--- src/rtl/fsk_rx_framer_pkg.sv ---
// fsk_rx_pkg: shared state type, codeword type and default constants for the FSK receive framer
package fsk_rx_pkg;
  localparam int CODE_W = 14;
  localparam int SYNC_W = 8;
  localparam logic [SYNC_W-1:0] SYNC_WORD = 8'hA7;
  typedef enum logic {HUNT, RECV} state_t;
  typedef logic [CODE_W-1:0] code_t;
endpackage

--- src/rtl/fsk_rx_framer_if.sv ---
// fsk_rx_framer_if: valid/ready codeword stream from the framer to the Hamming decoder
interface fsk_rx_framer_if import fsk_rx_pkg::*; #(parameter int W = CODE_W);
  logic [W-1:0] code_data;
  logic code_valid;
  logic code_ready;
  modport master (output code_data, code_valid, input code_ready);
  modport slave (input code_data, code_valid, output code_ready);
endinterface

--- src/rtl/fsk_rx_framer_fifo2.sv ---
// fsk_rx_fifo2: 2-entry first-word-fall-through buffer; a push into a full buffer is
// accepted only when a pop frees the head slot in the same cycle
module fsk_rx_fifo2 import fsk_rx_pkg::*; #(parameter int W = CODE_W) (
  input  logic clk,
  input  logic reset,
  input  logic push,
  input  logic pop,
  input  logic [W-1:0] din,
  output logic [W-1:0] dout,
  output logic full,
  output logic empty
);
  logic [W-1:0] mem [2];
  logic wr_ptr, rd_ptr, wr;
  logic [1:0] cnt;
  assign full = cnt == 2'd2;
  assign empty = cnt == 2'd0;
  assign wr = push && (!full || pop);
  assign dout = mem[rd_ptr];
  always_ff @(posedge clk or negedge reset)
    if (!reset) begin
      mem[0] <= '0;
      mem[1] <= '0;
      wr_ptr <= 1'b0;
      rd_ptr <= 1'b0;
      cnt <= 2'd0;
    end else begin
      if (wr) mem[wr_ptr] <= din;
      wr_ptr <= wr_ptr ^ wr;
      rd_ptr <= rd_ptr ^ pop;
      cnt <= cnt + {1'b0, wr} - {1'b0, pop};
    end
endmodule

--- src/rtl/fsk_rx_framer.sv ---
// fsk_rx_framer: hunts for the sync word, frames FRAME_WORDS codewords into a 2-entry
// buffer, and drops lock when the bit strobes stall for TIMEOUT cycles
module fsk_rx_framer import fsk_rx_pkg::*; #(
  parameter int CODE_W = fsk_rx_pkg::CODE_W,
  parameter int SYNC_W = fsk_rx_pkg::SYNC_W,
  parameter logic [SYNC_W-1:0] SYNC_WORD = fsk_rx_pkg::SYNC_WORD,
  parameter int FRAME_WORDS = 16,
  parameter int TIMEOUT = 1023
) (
  input  logic clk,
  input  logic reset,
  input  logic enable,
  input  logic bit_stb,
  input  logic bit_val,
  fsk_rx_framer_if.master code,
  output logic locked,
  output logic frame_done,
  output logic overflow,
  output logic [7:0] drop_cnt,
  input  logic clr_status
);
  localparam int BW = $clog2(CODE_W);
  localparam int IW = $clog2(TIMEOUT + 1);
  state_t state, state_nxt;
  logic [SYNC_W-2:0] sync_sr;
  logic [CODE_W-2:0] word_sr;
  logic [SYNC_W-1:0] sync_nxt;
  logic [CODE_W-1:0] word_nxt, head;
  logic [BW-1:0] bit_cnt;
  logic [7:0] word_cnt;
  logic [IW-1:0] idle_cnt, idle_nxt;
  logic stb, match, word_done, frame_end, timeout, pop, full, empty, drop;
  assign stb = enable && bit_stb;
  assign sync_nxt = {sync_sr, bit_val};
  assign word_nxt = {word_sr, bit_val};
  // idle counter saturates so a long silence in HUNT cannot wrap into a false timeout
  assign idle_nxt = stb ? '0 : idle_cnt == IW'(TIMEOUT) ? idle_cnt : idle_cnt + 1'b1;
  assign match = state == HUNT && stb && sync_nxt == SYNC_WORD;
  assign word_done = state == RECV && stb && bit_cnt == BW'(CODE_W - 1);
  assign frame_end = word_done && word_cnt == 8'(FRAME_WORDS - 1);
  assign timeout = state == RECV && idle_nxt == IW'(TIMEOUT);
  assign pop = !empty && code.code_ready;
  assign drop = word_done && full && !pop;
  assign code.code_valid = !empty;
  assign code.code_data = head;
  fsk_rx_fifo2 #(.W(CODE_W)) u_fifo (
    .clk(clk),
    .reset(reset),
    .push(word_done),
    .pop(pop),
    .din(word_nxt),
    .dout(head),
    .full(full),
    .empty(empty)
  );
  always_ff @(posedge clk or negedge reset)
    if (!reset) state <= HUNT;
    else state <= state_nxt;
  always_comb
    state_nxt = !enable ? HUNT : state == HUNT ? (match ? RECV : HUNT) : (frame_end || timeout ? HUNT : RECV);
  always_comb locked = state == RECV;
  // sync history and counters are held clear outside the state that uses them,
  // so each entry into HUNT or RECV starts from zero
  always_ff @(posedge clk or negedge reset)
    if (!reset) begin
      sync_sr <= '0;
      word_sr <= '0;
      bit_cnt <= '0;
      word_cnt <= '0;
      idle_cnt <= '0;
      frame_done <= 1'b0;
      overflow <= 1'b0;
      drop_cnt <= '0;
    end else begin
      sync_sr <= state == HUNT && enable ? (stb ? sync_nxt[SYNC_W-2:0] : sync_sr) : '0;
      word_sr <= state == RECV && stb ? word_nxt[CODE_W-2:0] : word_sr;
      bit_cnt <= state != RECV || word_done ? '0 : stb ? bit_cnt + 1'b1 : bit_cnt;
      word_cnt <= state != RECV ? '0 : word_cnt + 8'(word_done);
      idle_cnt <= idle_nxt;
      frame_done <= frame_end;
      overflow <= drop || (overflow && !clr_status);
      drop_cnt <= drop ? (clr_status ? 8'd1 : drop_cnt + 8'(drop_cnt != 8'hFF)) : clr_status ? 8'd0 : drop_cnt;
    end
endmodule

--- src/flat_wrapper.sv ---
// flat-port wrapper written by rule: the top's interface ports become plain ports
module fsk_rx_framer_flat import fsk_rx_pkg::*;
#(
  parameter int CODE_W = fsk_rx_pkg::CODE_W,
  parameter int SYNC_W = fsk_rx_pkg::SYNC_W,
  parameter logic [SYNC_W-1:0] SYNC_WORD = fsk_rx_pkg::SYNC_WORD,
  parameter int FRAME_WORDS = 16,
  parameter int TIMEOUT = 1023
)
  (clk, reset, enable, bit_stb, bit_val, locked, frame_done, overflow, drop_cnt, clr_status, code_code_data, code_code_valid, code_code_ready);
  fsk_rx_framer_if code_i ();
  input  logic clk;
  input  logic reset;
  input  logic enable;
  input  logic bit_stb;
  input  logic bit_val;
  output logic locked;
  output logic frame_done;
  output logic overflow;
  output logic [7:0] drop_cnt;
  input  logic clr_status;
  output wire logic [$bits(code_i.code_data)-1:0] code_code_data;
  output wire logic [$bits(code_i.code_valid)-1:0] code_code_valid;
  input wire logic [$bits(code_i.code_ready)-1:0] code_code_ready;
  assign code_code_data = code_i.code_data;
  assign code_code_valid = code_i.code_valid;
  assign code_i.code_ready = code_code_ready;
  fsk_rx_framer #(.CODE_W(CODE_W), .SYNC_W(SYNC_W), .SYNC_WORD(SYNC_WORD), .FRAME_WORDS(FRAME_WORDS), .TIMEOUT(TIMEOUT)) u_core (.clk(clk), .reset(reset), .enable(enable), .bit_stb(bit_stb), .bit_val(bit_val), .code(code_i), .locked(locked), .frame_done(frame_done), .overflow(overflow), .drop_cnt(drop_cnt), .clr_status(clr_status));
endmodule
--- config.mk ---
export PLATFORM = asap7
export DESIGN_NAME = fsk_rx_framer_flat
export DESIGN_NICKNAME = d
export VERILOG_FILES = /design/src/rtl/fsk_rx_framer_pkg.sv /design/src/rtl/fsk_rx_framer_if.sv /design/src/rtl/fsk_rx_framer_fifo2.sv /design/src/rtl/fsk_rx_framer.sv /design/src/flat_wrapper.sv
export SDC_FILE = /design/constraint.sdc
export NUM_CORES = 1
export LEC_CHECK = 0
export BUFFER_PORTS_ARGS = -buffer_cell BUFx3_ASAP7_75t_R
export CORE_ASPECT_RATIO = 0.75
export CORE_UTILIZATION = 42
export CORNER = BC
export DETAILED_ROUTE_END_ITERATION = 10
export PLACE_DENSITY = 0.59
export SLEW_MARGIN = 20
export SYNTH_ARGS = -nofsm -noshare
export SYNTH_HDL_FRONTEND = slang
export SYNTH_HIERARCHICAL = 1
export SYNTH_MINIMUM_KEEP_SIZE = 0
export SYNTH_SLANG_ARGS = --single-unit
--- constraint.sdc ---
# times in ps, capacitances in fF
create_clock -name clk -period 302 [get_ports clk]
set_clock_uncertainty 5 [all_clocks]
set_input_delay 90.6 -clock clk [delete_from_list [all_inputs] [get_ports clk]]
set_output_delay 90.6 -clock clk [all_outputs]
set_load 3 [all_outputs]
# Word-level counts from Yosys, hierarchy flattened
# Index checks and enable logic that the tools add are counted.
# Widths: inputs -> output; s select.
# totals
register_bits	85
latchBits	0
ram_bits	0
rom_bits	0
output_inout_bits	26
elab_cells	81
memories	0
# op_classes
add_sub_neg	6
mul	0
div	0
order_cmp	3
n_eq_ne	8
shift	0
muxes	20
n_bitwise	5
n_reduce_logical	25
# ops
operator	n
$mux 14	4
$mux 8	4
$bwmux 28	1
$eq 10x10->1 const B	2
$mux 10	2
$add 8x1->8	2
$demux 14 s1	1
$logic_and 1x1->1	14
$mux 7	2
$add 10x1->10 const B	1
$eq 8x4->1 const B	1
$eq 8x8->1 const B	1
$mux 4	2
$ne 8x8->1 const B	1
$add 4x1->4 const B	1
$eq 4x4->1 const B	1
$ge 2x2->1 const B	2
$logic_not 1->1	4
$logic_or 1x1->1	4
$mux 1	4
$not 1->2	2
$reduce_bool 2->1	2
$add 2x1->2	1
$eq 2x2->1 const B	1
6 further kinds	7

# Depth between registers and ports, before layout
# Gate-level depths: netlist of run 1.
# depth
depth_word	9
depth_mapped	9

# Hierarchy
# The synthesis of run 1 kept the hierarchy.
# by_module_without_submodules
mod	instances	cells_each	area_each_um2
fsk_rx_framer	1	261	38.943
fsk_rx_fifo2	1	177	25.457

# Worst setup path before layout of run 1
# Ideal clock, no wire load.
# synth_path
kind	input to register
start	input enable
end	register u_core/u_fifo/mem[26] in the netlist's numbering
setup_ps	14.7
arrival_ps	242.5
required_ps	282.3
slack_ps	39.8
stages	9
n_path_buf	3
path_cell_list	NAND2x1 OR5x1 BUFx3 INVx4 BUFx3 NAND2x1 AO31x2 BUFx3 OA21x2
# synth_between
elab_chain_len	4
# synth_lines
element	line_no	text
start, declared	flat_wrapper.sv:14	input logic enable;
$logic_and 1x1->1	fsk_rx_framer.sv:33	assign stb = enable && bit_stb;
$logic_and 1x1->1 (2 in a row)	fsk_rx_framer.sv:39	assign word_done = state == RECV && stb && bit_cnt == BW'(CODE_W - 1);
via u_core.word_done	fsk_rx_framer.sv:32	logic stb, match, word_done, frame_end, timeout, pop, full, empty, drop;
$logic_and 1x1->1	fsk_rx_framer_fifo2.sv:18	assign wr = push && (!full || pop);
end signal, assigned by index	fsk_rx_framer_fifo2.sv:28	if (wr) mem[wr_ptr] <= din;
end, declared	fsk_rx_framer_fifo2.sv:13	logic [W-1:0] mem [2];
# The timed path passes the listed nets, and every way through them passes these cells.
# A chain may end at the register's enable or synchronous reset.

# Worst setup path after layout of run 1
# layout_path
start	register u_core.u_fifo.rd_ptr
end	output code_code_data[10]
# layout_between
elab_chain_len	4
# layout_lines
element	line_no	text
start, declared	fsk_rx_framer_fifo2.sv:14	logic wr_ptr, rd_ptr, wr;
start signal, assigned	fsk_rx_framer_fifo2.sv:30	rd_ptr <= rd_ptr ^ pop;
$not 1->2 (not written as such)	fsk_rx_framer_fifo2.sv:19	assign dout = mem[rd_ptr];
$mux 14 (not written as such) (3 in a row)	fsk_rx_framer_fifo2.sv:19	
end, declared	flat_wrapper.sv:22	output wire logic [$bits(code_i.code_data)-1:0] code_code_data;
# No other way between the ends. The select of a mux whose other input is x is not followed.

==> summary.txt, run 1 <==
Outcome
  – Status: complete, no violations

Pwr
  – Maximum VDD drop: approximately 0.0054 V
  – Sequential share of power: a little over a third
  – Pwr Density: 12,470 nW/um^2
  – Switch Pwr: between 0.0003 and 0.0004 W
  – Clock share of power: between 30% and 40%
  – Internal power: around 0.00060 W
  – Leakage: about 40 nW
  – Combinational Power Share: a little under a third
  – Net Sw Frac: 35.53%

Min path
  – Hold crit path type: reg2reg

STA
  – FMAX: 3.603 GHz
  – Worst rel slew slack: about 69%
  – Worst slew pin tran: 100.2 ps
  – Setup violators final: 0
  – RSZ-0062 raised after global routing: no
  – Final worst slack: 24.46 ps
  – Tmin final: 277.5 ps
  – Setup_tns: 0 ps
  – Final hold vios: 0
  – Final period util: 91.90%
  – Slew Viols, Final: 0

Logic synthesis
  – Predominant post-synthesis flop cell: DFFASRHQNx1
  – Cells after Synth: between 400 and 500
  – Ys Warns: 34
  – #FFs+latches synth: 85
  – Cell taking the most area after synthesis: DFFASRHQNx1
  – Cell variety after synth: 40
  – Synth area leaders: DFFASRHQNx1 50%, OA21x2 6.3%, NAND2x1 5.7%
  – Post-Syn Area per Cell: roughly 0.15 sq um
  – Async SR Flop Fraction: 100.0%
  – Commonest cells post-synth: 85 x DFFASRHQNx1, 75 x INVx1, 42 x NAND2x1, 40 x OA21x2, 21 x OR3x1
  – Yosys top cell area share: around half
  – Synthesized area: around 64 sq um
  – Sequential element share of the synthesized area: about half
  – Dominant cell by count in the synthesized netlist: DFFASRHQNx1

Floorplan
  – Initial Util: approximately 43%
  – Ports: 33
  – Row Count: 39
  – Core area: 150.1 sq um
  – Die H: between 10 and 15 microns
  – Die width: around 16 microns
  – Die footprint: between 200 and 250 sq um

Job
  – MaxCap Viol Count: 0

Placed design
  – HPWL after detailed placement: 771 microns
  – Placement Setup Slack: ~16 ps
  – Placer Congestion: between 0.5 and 0.6
  – Port Buffers: 32

CTS
  – TritonCTS clock tree: done
  – Post-CTS sizing: 0
  – CTS clk-pin slew, worst paths: around 20 ps
  – Max clock buf depth: 2
  – Setup bufs post-CTS: 0
  – Clock Latency Late Sink: slightly below 50 ps
  – Total CTS buffers: 9
  – Hold buffers post-CTS: 0
  – Root Buffer: BUFx4
  – H-tree levels: 3
  – Clock sink total: 85

Detailed routing
  – M4 wire len: ~80 microns
  – Wl on M2: approximately 480 microns
  – Vias: slightly above 4,000
  – Final ANT Viol Nets: 0
  – DR WL M3: between 400 and 500 microns
  – WL final: about 1100 microns
  – First drt pass iteration count: 4
  – Via-per-instance ratio: between 6 and 7
  – DR WL/cell: 1.693 microns
  – DRC errors left: 0
  – Starting DRT DRC Count: 144

GRT
  – Total GRT Usage: 6.617%
  – Largest net degree at the start of global routing: 40
  – Vias in the first global route: 3,808
  – Remaining Overflow, GRT: 0
  – First-pass GRT wire length: roughly 1800 microns

Critical path
  – Worst EP arrival: approximately 180 ps
  – Crit end category: output port
  – Worst Path Class, Setup: reg2out
  – Critical Path RT: just over 200 ps
  – CP Max Fanout: 29
  – CP startpoint kind: register

Final layout
  – Antenna cells: 0
  – Synthesis-to-layout area growth: 15.28%
  – Share of layout cells above drive strength 1: 28.67%
  – Final net count: 560
  – Fillers: 776
[power groups by stage]
stage               Clock [W]  Sequential, W  Combinational (W)
floorplan                   0       0.000329           0.000233
global placement            0       0.000331           0.000292
detailed placement          0       0.000331           0.000294
CTS                  0.000317       0.000323           0.000294
global route         0.000329       0.000324           0.000306
finish               0.000311       0.000323           0.000292
[cell type report]
class | instances | area (sq um) | area share [%]
Clock inverter | 3 | 0.2770 | 0.3731
Timing Repair Buffer | 42 | 3.791 | 5.106
Tap cell | 78 | 2.274 | 3.064
Sequential cell | 85 | 32.22 | 43.40
Multi-Input combinational cell | 253 | 26.74 | 36.02
Tie cell | 85 | 3.718 | 5.008
Clock buffer | 13 | 1.793 | 2.416
Inverter | 77 | 3.426 | 4.615
[stage by stage]
| step | hold slack, ps | util, % | cells | instance area, sq um | total power, W |
|---|---|---|---|---|---|
| after floorplan | 32.24 | - | 521 | 68.03 | 0.0005612 |
| after global placement | 34.20 | 48.08 | 620 | 72.17 | 0.0006232 |
| after detailed placement | 34.05 | 48.08 | 620 | 72.17 | 0.0006255 |
| after CTS | 34.14 | 49.46 | 636 | 74.24 | 0.0009342 |
| after global routing | 35.58 | 49.46 | 636 | 74.24 | 0.0009598 |
| final | 34.00 | 49.46 | 636 | 74.24 | 0.0009260 |
[logic make-up (layout without fill, tap and decap cells)]
group	Yosys count	after routing	share of synthesized area (%)
flops	85	85	50.03
buf+inv	98	135	8.309
simple gates	137	137	20.24
xor+xnor	15	15	3.736
compound gates	101	101	17.55
other cells	2	85	0.1358
[cells in the final DEF (no fill, tap or decap), types with 2 or more instances in the layout]
master	instances
OR3x4	2
OA211x2	10
OA21x2	40
TIEHIx1	85
OAI22x1	11
AO21x2	5
INVx1	75
AO21x1	14
INVx4	3
XNOR2x2	10
OR2x2	3
OR4x1	6
XOR2x2	5
BUFx4	9
AO221x1	3
OR3x1	21
AND4x1	17
OAI21x1	6
OR5x1	5
NAND2x1	42
BUFx12	3
BUFx6f	2
NOR2x1	7
DFFASRHQNx1	85
NOR3x1	2
AND2x2	18
AND3x1	7
AOI21x1	9
BUFx3	40
[worst max-delay path: stages, from the launching register on]
cell and delay [ps]:
DFFASRHQNx1 40, BUFx3 32, NAND2x1 20, OA21x2 18, BUFx3 14
[flip-flops by register name, indices dropped and copies added (netlist names), 2 cells and up]
register	count
u_core/u_fifo/mem	28
u_core/idle_cnt	10
u_core/bit_cnt	4
u_core/word_cnt	8
u_core/sync_sr	7
u_core/drop_cnt	8
u_core/word_sr	13
u_core/u_fifo/cnt	2
[routing by layer]
layer | global-route usage, % | part of all wire, %
M7 | 0 | 0
M3 | 12.17 | 46
M5 | 1.638 | 1.9
M6 | 0 | 0
M2 | 16.15 | 44
M4 | 2.795 | 7.4
[path summary, 6_finish.rpt]
path	to	startpoint	slack (ps)	depth (start not counted)
hold reg to reg	u_core/u_fifo/mem[11]	u_core/u_fifo/mem[11]	34	1
setup / recovery	code_code_data[10]	u_core/u_fifo/rd_ptr	24	4
setup reg to reg	u_core/u_fifo/mem[10]	u_core/bit_cnt[2]	58	6
hold / removal	u_core/u_fifo/mem[11]	u_core/u_fifo/mem[11]	34	1
max in group asynchronous	u_core/u_fifo/mem[15]	reset	181	2
min in group asynchronous	u_core/sync_sr[4]	reset	43	1
No activity file was read; power rests on OpenSTA's default activity.
==> inputs of run 2 (changes only) <==
Clock period 302 ps to 290 ps, I/O delays scaled along.
==> run 2 against run 1 <==
  * Via count is 1.2% higher
  * Worst hold slack better by 0.18 ps
  * Total power is 2.3% higher
  * Utilization is 0.068 points lower
==> summary.txt, run 2 (same netlist as run 1, synthesis figures left out) <==
CTS
  – Hold buffers post-CTS: 0
  – Root Buffer: BUFx4
  – Total CTS buffers: 9
  – CTS clk-pin slew, worst paths: about 18 ps
  – H-tree levels: 3
  – Post-CTS sizing: 0
  – Clock Latency Late Sink: about 49 ps
  – Clock sink total: 85
  – Setup bufs post-CTS: 0
  – TritonCTS clock tree: done
  – Max clock buf depth: 2

Pwr
  – Pwr Density: 12,780 nW/um^2
  – Maximum VDD drop: between 0.004 and 0.005 V
  – Pwr Total: 0.0009473 W
  – Leakage: around 39 nW

Final layout
  – Final net count: 560
  – Number of flip-flops under the largest register name: 28
  – Most frequent cells in the layout: 85 x DFFASRHQNx1, 85 x TIEHIx1, 75 x INVx1, 42 x NAND2x1, 40 x OA21x2
  – Antenna cells: 0
  – Register with the most flip-flops: u_core/u_fifo/mem
  – Synthesis-to-layout area growth: 15.12%
  – Non-filler cells, final: around 640
  – Share of layout cells above drive strength 1: 28.67%
  – Biggest regs: u_core/u_fifo/mem (28), u_core/word_sr (13), u_core/idle_cnt (10)

STA
  – Final period util: 94.14%
  – Final hold vios: 0
  – Worst rel slew slack: about two thirds
  – Final worst slack: 17.00 ps
  – Worst slew pin tran: about 100 ps
  – Slew Viols, Final: 0
  – Tmin final: between 200 and 300 ps
  – Setup_tns: 0 ps
  – FMAX: 3.663 GHz
  – Setup violators final: 0
  – RSZ-0062 raised after global routing: no

Job
  – MaxCap Viol Count: 0

GRT
  – Remaining Overflow, GRT: 0
  – Total GRT Usage: between 6 and 7%
  – First-pass GRT wire length: around 1800 microns
  – Vias in the first global route: 3,715
  – Largest net degree at the start of global routing: 39

Floorplan
  – Die width: around 16 microns
  – Row Count: 39
  – Ports: 33
  – Die footprint: roughly 210 sq um
  – Core area: approximately 150 sq um
  – Initial Util: between 40% and 50%
  – Die H: 12.72 microns

Placed design
  – Placed Instances: 620
  – Placement Setup Slack: 14.22 ps
  – Port Buffers: 32
  – Placer Congestion: between 0.5 and 0.6
  – HPWL after detailed placement: slightly below 800 microns

Critical path
  – CP Max Fanout: 29
  – CP startpoint kind: register
  – Worst EP arrival: between 150 and 200 ps
  – Critical Path RT: 198 ps
  – Worst Path Class, Setup: reg2out
  – Crit end category: output port

Detailed routing
  – DRC errors left: 0
  – DR WL M3: 480 microns
  – Wl on M2: a little under 500 microns
  – First drt pass iteration count: 4
  – Via-per-instance ratio: roughly 6.5
  – WL final: around 1100 microns
  – DR WL/cell: approximately 1.7 microns
  – Vias: a little over 4,000
  – M4 wire len: about 85 microns
  – Starting DRT DRC Count: 129
  – Final ANT Viol Nets: 0

Outcome
  – Status: complete, no violations

Min path
  – Hold crit path type: reg2reg
==> run 2: changes by cell type in the layout (fill, tap and decap cells not counted) <==
cell	delta
INVx4	-2
BUFx2	+2
BUFx6f	+1
INVx5	-1
BUFx3	-1
BUFx8	-1
INVx3	+2
==> run 2: cell type report <==
type                            count  area, sq um
Tap cell                           78        2.274
Sequential cell                    85        32.22
Timing Repair Buffer               42        3.849
Tie cell                           85        3.718
Clock inverter                      2       0.1458
Clock buffer                       14        1.764
Multi-Input combinational cell    253        26.74
Inverter                           77        3.426
Fill cell                         782        75.98
==> run 2: path summary, 6_finish.rpt <==
check	startpoint	to	slack [ps]	cells after the start
min in group asynchronous	reset	u_core/sync_sr[3]	42	1
worst min-delay path	u_core/overflow	u_core/overflow	34	1
worst max-delay path	u_core/u_fifo/rd_ptr	code_code_data[9]	17	4
worst min register to register	u_core/overflow	u_core/overflow	34	1
worst max register to register	u_core/bit_cnt[2]	u_core/u_fifo/mem[10]	52	6
max in group asynchronous	reset	u_core/word_sr[4]	169	2
==> run 2: routing by layer <==
layer	up-vias	track usage, %	share of wire, %
M7	-	0	0
M6	0	0	0
M5	0	2.013	2.7
M4	32	2.300	7.9
M3	185	11.50	44
M2	2321	17.31	45
M1	1594	-	-
==> run 2: critical path, cell delays in order, from the launching register on <==
cell,delay (ps)
DFFASRHQNx1,40
BUFx3,33
NAND2x1,19
OA21x2,18
BUFx3,14
==> run 2: where the power goes <==
group	total (W)	internal (W)	switching, W
combinational	0.000307	0.000147	0.000160
clock	0.000305	0.000156	0.000149
sequential	0.000336	0.000311	0.0000248
total	0.000947	0.000613	0.000334
==> run 2: through the flow <==
step / cell area [sq um] / util [%] / hold slack, ps
after global placement: 72.23 / 48.12 / 33.91
after detailed placement: 72.23 / 48.12 / 34.09
after global routing: 74.14 / 49.39 / 35.66
after CTS: 74.14 / 49.39 / 34.21
after floorplan: 68.03 / - / 32.24
final: 74.14 / 49.39 / 34.18
==> inputs of run 3 (changes only) <==
Settings changed: SETUP_SLACK_MARGIN set to 30.0.
==> run 3 against run 2 <==
  * Register-to-register slack barely moved
  * Non-clock buffer count stayed put
  * Sequential power is essentially flat
  * Critical path type unchanged
  * Highest routed layer unchanged
==> summary.txt, run 3 (same netlist as run 1, synthesis figures left out) <==
Outcome
  – Status: complete, no violations

Critical path
  – Crit end category: output port
  – Worst Path Class, Setup: reg2out
  – Top Family by Delay on Critical Path: flip-flops
  – Critical Path, Cell by Cell: BUFx10 > NAND2x1 > OA21x2 > BUFx3
  – Critical Path RT: roughly 200 ps
  – CP startpoint kind: register
  – Buf/Inv on CP: 2
  – Slowest-stage cell, CP: DFFASRHQNx1
  – Largest stage delay on the critical path: 44 ps
  – Worst EP arrival: 168 ps
  – CP Max Fanout: 29

Detailed routing
  – Via-per-instance ratio: roughly 6.4
  – First drt pass iteration count: 4
  – DR WL M3: between 400 and 500 microns
  – WL final: around 1100 microns
  – Wl on M2: approximately 480 microns
  – DR WL/cell: about 1.7 microns
  – Starting DRT DRC Count: between 100 and 150
  – Vias: 4,102
  – Final ANT Viol Nets: 0
  – M4 wire len: between 80 and 90 microns
  – DRC errors left: 0

CTS
  – CTS clk-pin slew, worst paths: around 18 ps
  – Max clock buf depth: 2
  – Clock sink total: between 80 and 90
  – Root Buffer: BUFx4
  – Clock Latency Late Sink: 49 ps
  – Post-CTS sizing: 5
  – H-tree levels: 3
  – Total CTS buffers: 9
  – TritonCTS clock tree: done
  – Hold buffers post-CTS: 0
  – Setup bufs post-CTS: 0

GRT
  – Largest net degree at the start of global routing: 39
  – Vias in the first global route: between 3,000 and 4,000
  – Remaining Overflow, GRT: 0
  – Total GRT Usage: under 10%
  – First-pass GRT wire length: around 1800 microns

Pwr
  – Leakage: about 39 nW
  – Maximum VDD drop: around 0.0053 V
  – Pwr Density: approximately 13,000 nW/um^2

STA
  – Final worst slack: about 30 ps
  – FMAX: just under 4 GHz
  – Worst slew pin tran: ~100 ps
  – Final period util: roughly nine tenths
  – Setup_tns: 0 ps
  – Slew Viols, Final: 0
  – Final hold vios: 0
  – Tmin final: between 200 and 300 ps
  – Setup violators final: 0
  – Worst rel slew slack: 68.78%
  – Worst hold-check slack: between 30 and 40 ps
  – RSZ-0062 raised after global routing: yes

Final layout
  – Share of layout cells above drive strength 1: between 20% and 30%
  – Fillers: between 700 and 800
  – Multi-input gate area: around 27 sq um
  – Final net count: 560
  – Biggest regs: u_core/u_fifo/mem (28), u_core/word_sr (13), u_core/idle_cnt (10)
  – Synthesis-to-layout area growth: 15.30%
  – Most frequent cells in the layout: 85 x DFFASRHQNx1, 85 x TIEHIx1, 75 x INVx1, 42 x NAND2x1, 40 x OA21x2
  – Number of flip-flops under the largest register name: 28
  – Register area: 32.22 sq um
  – Antenna cells: 0
  – Register with the most flip-flops: u_core/u_fifo/mem

Placed design
  – Placement Setup Slack: 14.22 ps
  – Placer Congestion: around 0.54
  – HPWL after detailed placement: between 700 and 800 microns
  – Port Buffers: 32

Floorplan
  – Ports: 33
  – Die H: 12.72 microns
  – Core area: ~150 sq um
  – Die width: ~16 microns
  – Row Count: 39
  – Die footprint: 207.4 sq um
  – Initial Util: approximately 43%

Job
  – MaxCap Viol Count: 0

Min path
  – Hold crit path type: reg2reg
## run 3: stage by stage
stage | power [W] | cell area (sq um) | util [%] | instances
2_1_floorplan | 0.0005844 | 68.03 | - | 521
3_3_place_gp | 0.0006516 | 72.23 | 48.12 | 620
3_5_place_dp | 0.0006537 | 72.23 | 48.12 | 620
4_1_cts | 0.0009621 | 74.26 | 49.47 | 636
5_1_grt | 0.0009891 | 74.26 | 49.47 | 636
6_report | 0.0009527 | 74.26 | 49.47 | 636
## run 3: layout make-up
cell class,count,area share [%]
repair buffers,42,5.341
clock inverters,2,0.1963
tie cells,85,5.007
flip-flops and latches,85,43.39
well taps,78,3.063
multi-input cells,253,36.01
clock buffers,14,2.376
inverters,77,4.614
## run 3: path summary, 6_finish.rpt
kind | start | end | slack, ps | cells past startpoint
min | u_core/overflow | u_core/overflow | 34 | 1
max reg2reg | u_core/bit_cnt[2] | u_core/u_fifo/mem[10] | 52 | 6
max | u_core/u_fifo/rd_ptr | code_code_data[9] | 30 | 4
min in group asynchronous | reset | u_core/sync_sr[3] | 42 | 1
max in group asynchronous | reset | u_core/word_sr[4] | 169 | 2
min reg2reg | u_core/overflow | u_core/overflow | 34 | 1
## run 3: metal layers
metal  GRT usage, %  up-vias  share of wire [%]
M1                -     1594                  -
M2            17.29     2298                 45
M3            11.51      181                 44
M4            2.300       29                8.0
M5            2.013        0                2.6
M6                0        0                  0
M7                0        -                  0
## run 3: report_power, final
part / internal [W] / switching (W) / leakage, nW
sequential: 0.000311 / 0.0000255 / 9.13
combinational: 0.000152 / 0.000160 / 28.6
clock: 0.000156 / 0.000148 / 1.55
total: 0.000619 / 0.000334 / 39.3
